### src/rtl/macguffin_pkg.sv
// macguffin_pkg
//   Shared constants and default S-box contents for the MacGuffin S-box bank.
//   Each MacGuffin table is the matching DES S-box reduced to its two outer
//   output bits (bit 3 -> result bit 1, bit 0 -> result bit 0). The 6-bit
//   index uses the DES convention: row = {in[5], in[0]}, column = in[4:1].
//   The defaults are built once at elaboration time from the DES tables
//   below, so the 2-bit tables never have to be maintained by hand.
//   Used by macguffin_sbox_bank (plain and MACGUFFIN_SBOX_LOAD_EN builds).
package macguffin_pkg;

  localparam int SBOX_IN_W    = 6;
  localparam int SBOX_OUT_W   = 2;
  localparam int SBOX_NUM_MAX = 8;
  localparam int SBOX_DEPTH   = 64;

  // One table: entry i holds the 2-bit result for input value i.
  typedef logic [SBOX_DEPTH-1:0][SBOX_OUT_W-1:0] sbox_table_t;

  // DES S1..S8, row-major (row*16 + column).
  localparam logic [3:0] DES_SBOX [SBOX_NUM_MAX][SBOX_DEPTH] = '{
    '{14, 4,13, 1, 2,15,11, 8, 3,10, 6,12, 5, 9, 0, 7,
       0,15, 7, 4,14, 2,13, 1,10, 6,12,11, 9, 5, 3, 8,
       4, 1,14, 8,13, 6, 2,11,15,12, 9, 7, 3,10, 5, 0,
      15,12, 8, 2, 4, 9, 1, 7, 5,11, 3,14,10, 0, 6,13},
    '{15, 1, 8,14, 6,11, 3, 4, 9, 7, 2,13,12, 0, 5,10,
       3,13, 4, 7,15, 2, 8,14,12, 0, 1,10, 6, 9,11, 5,
       0,14, 7,11,10, 4,13, 1, 5, 8,12, 6, 9, 3, 2,15,
      13, 8,10, 1, 3,15, 4, 2,11, 6, 7,12, 0, 5,14, 9},
    '{10, 0, 9,14, 6, 3,15, 5, 1,13,12, 7,11, 4, 2, 8,
      13, 7, 0, 9, 3, 4, 6,10, 2, 8, 5,14,12,11,15, 1,
      13, 6, 4, 9, 8,15, 3, 0,11, 1, 2,12, 5,10,14, 7,
       1,10,13, 0, 6, 9, 8, 7, 4,15,14, 3,11, 5, 2,12},
    '{ 7,13,14, 3, 0, 6, 9,10, 1, 2, 8, 5,11,12, 4,15,
      13, 8,11, 5, 6,15, 0, 3, 4, 7, 2,12, 1,10,14, 9,
      10, 6, 9, 0,12,11, 7,13,15, 1, 3,14, 5, 2, 8, 4,
       3,15, 0, 6,10, 1,13, 8, 9, 4, 5,11,12, 7, 2,14},
    '{ 2,12, 4, 1, 7,10,11, 6, 8, 5, 3,15,13, 0,14, 9,
      14,11, 2,12, 4, 7,13, 1, 5, 0,15,10, 3, 9, 8, 6,
       4, 2, 1,11,10,13, 7, 8,15, 9,12, 5, 6, 3, 0,14,
      11, 8,12, 7, 1,14, 2,13, 6,15, 0, 9,10, 4, 5, 3},
    '{12, 1,10,15, 9, 2, 6, 8, 0,13, 3, 4,14, 7, 5,11,
      10,15, 4, 2, 7,12, 9, 5, 6, 1,13,14, 0,11, 3, 8,
       9,14,15, 5, 2, 8,12, 3, 7, 0, 4,10, 1,13,11, 6,
       4, 3, 2,12, 9, 5,15,10,11,14, 1, 7, 6, 0, 8,13},
    '{ 4,11, 2,14,15, 0, 8,13, 3,12, 9, 7, 5,10, 6, 1,
      13, 0,11, 7, 4, 9, 1,10,14, 3, 5,12, 2,15, 8, 6,
       1, 4,11,13,12, 3, 7,14,10,15, 6, 8, 0, 5, 9, 2,
       6,11,13, 8, 1, 4,10, 7, 9, 5, 0,15,14, 2, 3,12},
    '{13, 2, 8, 4, 6,15,11, 1,10, 9, 3,14, 5, 0,12, 7,
       1,15,13, 8,10, 3, 7, 4,12, 5, 6,11, 0,14, 9, 2,
       7,11, 4, 1, 9,12,14, 2, 0, 6,10,13,15, 3, 5, 8,
       2, 1,14, 7, 4,10, 8,13,15,12, 9, 0, 3, 5, 6,11}
  };

  // Builds MacGuffin table k from DES S-box k.
  function automatic sbox_table_t sbox_default(input int k);
    sbox_table_t t;
    logic [3:0]  d;
    int          row;
    int          col;
    t = '0;
    for (int i = 0; i < SBOX_DEPTH; i++) begin
      row  = ((i >> 4) & 2) | (i & 1);
      col  = (i >> 1) & 15;
      d    = DES_SBOX[k][row*16 + col];
      t[i] = {d[3], d[0]};
    end
    return t;
  endfunction

  localparam sbox_table_t SBOX_DEFAULT [SBOX_NUM_MAX] = '{
    sbox_default(0), sbox_default(1), sbox_default(2), sbox_default(3),
    sbox_default(4), sbox_default(5), sbox_default(6), sbox_default(7)
  };

endpackage

### src/rtl/macguffin_pipe_stage.sv
// macguffin_pipe_stage
//   One valid/ready register slice. The slice accepts a new word whenever it
//   is empty or its current word leaves in the same cycle, giving full
//   throughput with no bubbles. Only the valid flag is reset.
//   Ports:
//     i_clk, i_rst_n         clock, synchronous active-low reset
//     i_valid/o_ready/i_data upstream handshake and data
//     o_valid/i_ready/o_data downstream handshake and data
module macguffin_pipe_stage #(
  parameter int DATA_W = 8
) (
  input  logic              i_clk,
  input  logic              i_rst_n,
  input  logic              i_valid,
  output logic              o_ready,
  input  logic [DATA_W-1:0] i_data,
  output logic              o_valid,
  input  logic              i_ready,
  output logic [DATA_W-1:0] o_data
);

  logic              r_valid;
  logic [DATA_W-1:0] r_data;
  logic              w_load;

  assign o_ready = !r_valid || i_ready;
  assign w_load  = i_valid && o_ready;

  always_ff @(posedge i_clk) begin
    if (!i_rst_n) begin
      r_valid <= 1'b0;
    end else if (o_ready) begin
      r_valid <= i_valid;
    end
  end

  always_ff @(posedge i_clk) begin
    if (w_load) begin
      r_data <= i_data;
    end
  end

  assign o_valid = r_valid;
  assign o_data  = r_data;

endmodule

### src/rtl/macguffin_sbox_bank.sv
// macguffin_sbox_bank
//   NUM_SBOX parallel MacGuffin S-box lanes (6-bit in, 2-bit out) behind a
//   valid/ready pipeline of PIPE_STAGES (1 or 2) register slices.
//     PIPE_STAGES=1: in_data -> lookup -> output slice
//     PIPE_STAGES=2: in_data -> input slice -> lookup -> output slice
//   Optional feature macro MACGUFFIN_SBOX_LOAD_EN: tables become writable
//   registers (reloaded with macguffin_pkg::SBOX_DEFAULT on reset) and the
//   cfg_* write port is added. Without it the tables are constants.
//   Ports:
//     clk, rst_n                 clock, synchronous active-low reset
//     in_valid/in_ready/in_data  input stream, lane k at in_data[6k+5:6k]
//     out_valid/out_ready/out_data output stream, lane k at out_data[2k+1:2k]
//     cfg_we/cfg_sel/cfg_addr/cfg_data  table write (LOAD_EN build only)
module macguffin_sbox_bank
  import macguffin_pkg::*;
#(
  parameter int NUM_SBOX    = 8,
  parameter int PIPE_STAGES = 1
) (
  input  logic                       clk,
  input  logic                       rst_n,
  input  logic                       in_valid,
  output logic                       in_ready,
  input  logic [SBOX_IN_W*NUM_SBOX-1:0]  in_data,
  output logic                       out_valid,
  input  logic                       out_ready,
  output logic [SBOX_OUT_W*NUM_SBOX-1:0] out_data
`ifdef MACGUFFIN_SBOX_LOAD_EN
  ,
  input  logic                       cfg_we,
  input  logic [2:0]                 cfg_sel,
  input  logic [5:0]                 cfg_addr,
  input  logic [1:0]                 cfg_data
`endif
);

  localparam int IN_W  = SBOX_IN_W * NUM_SBOX;
  localparam int OUT_W = SBOX_OUT_W * NUM_SBOX;

  sbox_table_t        w_table [NUM_SBOX];
  logic               w_cfg_block;
  logic               w_s0_valid_in;
  logic               w_s0_ready;
  logic [IN_W-1:0]    w_lut_in;
  logic [OUT_W-1:0]   w_lut_out;

`ifdef MACGUFFIN_SBOX_LOAD_EN
  sbox_table_t r_table [NUM_SBOX];

  // Writes to a lane that does not exist simply match no k and are dropped.
  always_ff @(posedge clk) begin
    for (int k = 0; k < NUM_SBOX; k++) begin
      if (!rst_n) begin
        r_table[k] <= SBOX_DEFAULT[k];
      end else if (cfg_we && (cfg_sel == 3'(k))) begin
        r_table[k][cfg_addr] <= cfg_data;
      end
    end
  end

  always_comb begin
    for (int k = 0; k < NUM_SBOX; k++) begin
      w_table[k] = r_table[k];
    end
  end

  // Input is stalled for the whole write cycle.
  assign w_cfg_block = cfg_we;
`else
  always_comb begin
    for (int k = 0; k < NUM_SBOX; k++) begin
      w_table[k] = SBOX_DEFAULT[k];
    end
  end

  assign w_cfg_block = 1'b0;
`endif

  always_comb begin
    w_lut_out = '0;
    for (int k = 0; k < NUM_SBOX; k++) begin
      w_lut_out[SBOX_OUT_W*k +: SBOX_OUT_W] = w_table[k][w_lut_in[SBOX_IN_W*k +: SBOX_IN_W]];
    end
  end

  assign w_s0_valid_in = in_valid && !w_cfg_block;
  assign in_ready      = w_s0_ready && !w_cfg_block;

  generate
    if (PIPE_STAGES == 2) begin : g_two_stage
      logic            w_s0_valid;
      logic            w_s1_ready;
      logic [IN_W-1:0] w_s0_data;

      // Stage 0: register raw input
      macguffin_pipe_stage #(.DATA_W(IN_W)) u_in_stage (
        .i_clk   (clk),
        .i_rst_n (rst_n),
        .i_valid (w_s0_valid_in),
        .o_ready (w_s0_ready),
        .i_data  (in_data),
        .o_valid (w_s0_valid),
        .i_ready (w_s1_ready),
        .o_data  (w_s0_data)
      );

      assign w_lut_in = w_s0_data;

      // Stage 1: register lookup result
      macguffin_pipe_stage #(.DATA_W(OUT_W)) u_out_stage (
        .i_clk   (clk),
        .i_rst_n (rst_n),
        .i_valid (w_s0_valid),
        .o_ready (w_s1_ready),
        .i_data  (w_lut_out),
        .o_valid (out_valid),
        .i_ready (out_ready),
        .o_data  (out_data)
      );
    end else begin : g_one_stage
      assign w_lut_in = in_data;

      // Stage 0: lookup straight from in_data into the output register
      macguffin_pipe_stage #(.DATA_W(OUT_W)) u_out_stage (
        .i_clk   (clk),
        .i_rst_n (rst_n),
        .i_valid (w_s0_valid_in),
        .o_ready (w_s0_ready),
        .i_data  (w_lut_out),
        .o_valid (out_valid),
        .i_ready (out_ready),
        .o_data  (out_data)
      );
    end
  endgenerate

endmodule

### config.mk
export PLATFORM = ihp-sg13g2
export DESIGN_NAME = macguffin_sbox_bank
export DESIGN_NICKNAME = d
export VERILOG_FILES = /design/src/rtl/macguffin_pkg.sv /design/src/rtl/macguffin_pipe_stage.sv /design/src/rtl/macguffin_sbox_bank.sv
export SDC_FILE = /design/constraint.sdc
export NUM_CORES = 1
export LEC_CHECK = 0
export ABC_AREA = 1
export BUFFER_PORTS_ARGS = -buffer_cell sg13g2_buf_2
export CAP_MARGIN = 10
export CELL_PAD_IN_SITES_DETAIL_PLACEMENT = 0
export CELL_PAD_IN_SITES_GLOBAL_PLACEMENT = 1
export CORE_MARGIN = 20
export CORE_UTILIZATION = 40
export CTS_CLUSTER_DIAMETER = 50
export CTS_CLUSTER_SIZE = 4
export DETAILED_ROUTE_END_ITERATION = 10
export PLACE_DENSITY_LB_ADDON = 0.1
export REMOVE_ABC_BUFFERS = 1
export SYNTH_ARGS = -nofsm -noshare
export SYNTH_HDL_FRONTEND = slang
export SYNTH_SLANG_ARGS = --single-unit
### constraint.sdc
create_clock -name clk -period 1.3 [get_ports clk]
set_input_delay 0.26 -clock clk [delete_from_list [all_inputs] [get_ports clk]]
set_output_delay 0.26 -clock clk [all_outputs]
set_load 0.02 [all_outputs]
==> run metrics, run 1 <==
crit path DAT=between 1 and 1.5 ns; Worst Skew=between 0.001 and 0.0015 ns; YS warnings=1; area of the core=~0.012 sq mm; pwr/cell area=slightly above 300 mW/mm^2; total congestion overflow=0; Max Freq=1.04 GHz; flop2flop setup slack=between 0.3 and 0.4 ns; Slew @ Worst Pin=0.186 ns; post-synthesis mux area share=0%; buffers and inverters on the worst path=2; Hold EP=g_one_stage.u_out_stage.o_valid; largest net degree at the start of global routing=9; Routed WL per cell=between 15 and 20 um; P_leak=400 nW; Clk Latency, worst-skew pair=between 0.15 and 0.2 ns; Filler Cells Inserted=about 800; crit share post-route=~74%; Overall Power=about 1.7 mW; Root Driver=buf_4; largest family of logic cells by synthesized area=simple AND/OR/NAND/NOR gates; Compound-Gate Fraction of Synth Area=17.7%; most frequent cells in the layout=nand2_1 (115), buf_2 (69), nand3_1 (63); Die Wd=about 150 um; Setup crit start kind=flip-flop; slowest stage delay, CP=0.18 ns; r2r endpoint=g_one_stage.u_out_stage.o_data[12]; HPWL after detailed placement=approximately 8900 um; Post-CTS Setup Bufs=0; CTS tree=built; Fin. Hold Viols=0; synth top area cells=nand2_1 (17%), dfrbpq_1 (17%), nand3_1 (12%); Tmin final=0.958 ns; relative slew slack=92.6%; Initial DRC Count=109; WP data required=between 1 and 1.5 ns; Worst-path clk slew=about 0.04 ns; vias in the first global route=~3.2k; fin. max-slew vios=0; Mapped Area=roughly 0.005 sq mm; Longest Clk Path Bufs=2; H-tree depth=2; vias post-DR=roughly 3.1k; nets=approximately 630; Post-Place Cell Area=approximately 0.0055 sq mm; DRC=0; top cell type's share of synthesized area=about 17%; CP max stage cell=dfrbpq_1; Sink Count=17; launch point of the worst reg-to-reg path=g_one_stage.u_out_stage.o_valid; XOR/XNOR Fraction of Synth Area=~2.6%; Tightest Hold Check Type=input pin to flip-flop; synth unique cells=30; outcome=complete, no violations; overall routing resource usage=6.17%; post-DR vias/cell=between 5 and 6; Critical Path End Type=flip-flop; max-cap viol count=0; critical path fanouts, max=8; syn_area_per_cell=slightly above 10 sq um; CTS Hold Buffers Added=0; worst reg-to-reg path cell count=7; routing usage on Metal3=around a tenth; worst min-delay path startpoint=rst_n; sequential-to-total area share from yosys stat=around 17%; starting density of the core=42.3%; GPL Wtd Cong=0.526; Main synth FF type=dfrbpq_1; Worst Hold Path Cells=3; ANT nets after route=0; maximum vdd drop=3.51 mV; Post-Syn Instances=490; cts repair resizes=0; Final Cell Area=0.00555 sq mm; CTS Buf Count=5; Die Y=between 150 and 200 um; final WL=~10000 um; sequence of cells on the critical path=nand2b_1, nand2_1, inv_2, buf_4, nand2_2, nor2_2, nor2b_2; grt peak-use layer=Metal2; routing usage on Metal4=0%; Largest delay share family, worst path=simple AND/OR/NAND/NOR gates; global-route wire length before repair=~18000 um; post-synthesis register bit count=17; setup TNS=0 ns; DRT Pass-1 Iters=4; share of layout cells above drive strength 1=between 20% and 30%; Metal2 Use GR=15.6%; max-fanout violation count=0; area grow syn2layout=11.9%; FP Rows=28; biggest area consumer among synthesized cells=nand2_1; Setup Viol. Count Final=0; Die Area=0.0229 sq mm; Well Taps=0; initial antenna violation count=0; critical path class=flip-flop to flip-flop; # IOs=70; commonest non-fill, non-tap cell in the layout=nand2_1; Simple-Gate Fraction of Synth Area=between 40% and 50%; PortBufs=69; n_diodes=0; RSZ-0062 raised after global routing=false
sequential cells by signal (all words and copies together) (netlist names):
register / count
g_one_stage.u_out_stage.o_data: 16
g_one_stage.u_out_stage.o_valid: 1
per-layer routing:
metal | wire (um) | share of wire (%)
Metal4 | 269 | 2.6
Metal5 | 0 | 0
Metal2 | 5560 | 53
Metal3 | 4560 | 44
power breakdown:
part | internal, mW | switching [mW]
sequential | 0.793 | 0.0299
clock | 0.148 | 0.119
combinational | 0.250 | 0.388
total | 1.19 | 0.537
worst max-delay path by stage:
stage / slack (ns) / cells past startpoint / startpoint / to
floorplan: 0.07 / 6 / out_ready / g_one_stage.u_out_stage.o_data[5]
global placement: 0.17 / 8 / out_ready / g_one_stage.u_out_stage.o_data[12]
detailed placement: 0.17 / 8 / out_ready / g_one_stage.u_out_stage.o_data[12]
CTS: 0.33 / 7 / g_one_stage.u_out_stage.o_valid / g_one_stage.u_out_stage.o_data[12]
global route: 0.27 / 7 / g_one_stage.u_out_stage.o_valid / g_one_stage.u_out_stage.o_data[12]
finish: 0.34 / 7 / g_one_stage.u_out_stage.o_valid / g_one_stage.u_out_stage.o_data[12]
cells by family (layout without fill, tap and decap cells):
kind of cell	count (synthesis)	in the layout
AOI/OAI and AO/OA	93	93
DFF	17	17
other	1	17
xor gates and xnor gates	9	9
buffers and inverters	74	142
and+or+nand+nor	296	296
through the flow:
stage | hold slack, ns | cells | utilization, % | setup WS (ns)
floorplan | 0.334 | 490 | - | 0.0742
global placement | 0.297 | 566 | 46.6 | 0.165
detailed placement | 0.300 | 566 | 46.6 | 0.170
CTS | 0.256 | 574 | 47.3 | 0.335
global route | 0.256 | 574 | 47.3 | 0.267
finish | 0.247 | 574 | 47.3 | 0.342
worst min-delay path: stages:
cell	delay [ns]
buf_2	0.06
inv_1	0.04
a21oi_1	0.03
cells in the mapped netlist, drive strengths merged (4+ instances only):
cell	count
a21oi	58
buf	16
dfrbpq	17
inv	58
nand2	139
nand2b	12
nand3	63
nor2	66
nor2b	8
nor3	4
o21ai	32
xnor2	7
cell type report:
cell class | count | area [sq um] | share of cell area (%)
Clock buffer | 5 | 72.6 | 1.31
Clock inverter | 3 | 16.3 | 0.294
Inverter | 58 | 368 | 6.63
Multi-Input combinational cell | 398 | 3450 | 62.2
Sequential cell | 17 | 833 | 15.0
Tie cell | 17 | 123 | 2.22
Timing Repair Buffer | 76 | 684 | 12.3
Note: power is estimated with default switching activity, not from simulation.
==> inputs of run 2 (changes only) <==
CORE_UTILIZATION = 37   (was 40)
clock period = 0.8 ns   (was 1.3 ns; I/O delays follow)
==> run metrics, run 2 (synthesis results as in run 1) <==
outcome=complete, but fails checks; failing checks=negative setup slack; critical path fanouts, max=5 (-3); Tmin final=0.801 ns; Post-Place Cell Area=0.00634 sq mm (+16%); Cells after DPL=677 (+20%); worst setup margin=-0.00120 ns (-0.343 ns); Largest delay share family, worst path=compound AO/OA/AOI/OAI gates; crit path DAT=0.86 ns (-0.17 ns); DRT Pass-1 Iters=4 (unchanged); initial antenna violation count=0 (unchanged); nets=743 (+19%); vias post-DR=3491 (+12%); Setup crit start kind=input pin; Initial DRC Count=132 (+21%); Worst-path clk slew=0.04 ns (about the same); starting density of the core=39.3% (-3.0 points); Filler Cells Inserted=843 (+5.1%); fin. max-slew vios=0 (unchanged); CTS tree=built; overall routing resource usage=6.59% (+0.42 points); maximum vdd drop=7.82 mV (+120%); Crit path depth=9 (+2); crit share post-route=100%; Longest Clk Path Bufs=2 (unchanged); FF/Latch Area=833 sq um (unchanged); slowest stage delay, CP=0.14 ns (-0.04 ns); PortBufs=69 (unchanged); CP max stage cell=o21ai_1; Fin. Hold Viols=0 (unchanged); total congestion overflow=0 (unchanged); HPWL after detailed placement=9940 um (+12%); P_leak=392 nW (-2.1%); largest net degree at the start of global routing=9 (unchanged); commonest non-fill, non-tap cell in the layout=buf_1; sequence of cells on the critical path=buf_2, nand2_1, nor2_2, nor2_2, inv_1, a21oi_2, nor2b_1, o21ai_1, a21oi_2; WP data required=0.86 ns (-0.51 ns); Worst Skew=0.00206 ns (+0.000685 ns); Max Freq=roughly 1.2 GHz; Setup Viol. Count Final=1 (+1); final cell count without fillers=692 (+21%); buffers and inverters on the worst path=2 (unchanged); H-tree depth=2 (unchanged); final WL=11700 um (+13%); Die Wd=156 um (+2.9%); share of layout cells above drive strength 1=24.6% (+1.6 points); CTS Hold Buffers Added=0 (unchanged); DRC=0 (unchanged); critical path class=input pin to flip-flop; RSZ-0062 raised after global routing=true; FP Rows=29 (+3.6%); pwr/cell area=454 mW/mm^2 (+46%); ANT nets after route=0 (unchanged); max-cap viol count=0 (unchanged); Sink Count=17 (unchanged); n_diodes=0 (unchanged); Critical Path End Type=flip-flop; max-fanout violation count=0 (unchanged); Final Cell Area=0.00672 sq mm (+21%); Final Hold Slack=0.120 ns (-0.127 ns); Clk Latency, worst-skew pair=0.18 ns (about the same); area grow syn2layout=35.5%; Slew @ Worst Pin=0.179 ns (-0.00650 ns); CTS Buf Count=5 (unchanged); most frequent cells in the layout=buf_1 (112), nand2_1 (107), buf_2 (68); post-DR vias/cell=5.04 (-7.0%); relative slew slack=92.9% (+0.26 points); GPL Wtd Cong=0.496 (-5.8%); # IOs=70 (unchanged); Well Taps=0 (unchanged); Die Area=0.0243 sq mm (+5.9%); max reg flops=16 (unchanged); vias in the first global route=3497 (+9.1%); Routed WL per cell=16.9 um (-6.4%); Multi-input gate area=0.00356 sq mm (+3.1%); Worst Hold Path Cells=3 (unchanged); dpl ws=-0.173 ns (-0.344 ns); area of the core=0.0126 sq mm (+7.6%); Die Y=156 um (+2.9%); worst reg-to-reg path cell count=7 (unchanged); Root Driver=buf_4; Tightest Hold Check Type=input pin to flip-flop; global-route wire length before repair=19400 um (+11%); Overall Power=3.05 mW (+77%)
[run 2: metrics by stage]
step	utilization [%]	TNS (ns)
final	53.2	-0.00120
after global routing	53.2	-0.397
after CTS	51.0	0
after detailed placement	50.2	-2.20
after global placement	50.2	-1.95
after floorplan	-	-5.08
[run 2: report_power, final]
part           internal, mW  total, mW  switching [mW]
Combinational         0.564       1.27           0.710
Sequential             1.29       1.33          0.0450
Clock                 0.241      0.446           0.205
[run 2: final cells by class]
type                            instances  share of cell area [%]
Clock buffer                            5                    1.08
Tie cell                               17                    1.84
Inverter                               58                    5.51
Clock inverter                          3                   0.243
Multi-Input combinational cell        398                    53.0
Timing Repair Buffer                  194                    26.0
Sequential cell                        17                    12.4
[run 2: metal layers]
layer / track usage (%) / up-vias / wire [um]
Metal3: 10.2 / 70 / 4950
Metal4: 0 / 0 / 277
Metal1: - / 1974 / -
Metal5: 0 / - / 0
Metal2: 17.0 / 1447 / 6500
[run 2: path summary, 6_finish.rpt]
path / from / to / slack, ns
max: in_data[31] / g_one_stage.u_out_stage.o_data[10] / -0.001
min: rst_n / g_one_stage.u_out_stage.o_valid / 0.12
max reg2reg: g_one_stage.u_out_stage.o_valid / g_one_stage.u_out_stage.o_data[7] / 0.03
min reg2reg: g_one_stage.u_out_stage.o_data[15] / g_one_stage.u_out_stage.o_data[15] / 0.30
[run 2: worst register-to-register path, stage delays in order (launching register included)]
cell and delay [ns]:
dfrbpq_1 0.18, nand2b_1 0.06, nand2_2 0.10, buf_8 0.11, buf_16 0.08, a21oi_2 0.06
nand2_2 0.05, nand2_2 0.03
[run 2: repair_timing]
item | 4_1_cts | 5_1_grt
resized for setup | 1 | 40
setup buffers | 0 | 7
endpoints found under the setup margin | 6 | 17
gates cloned | 0 | 0
pin swaps | 0 | 23
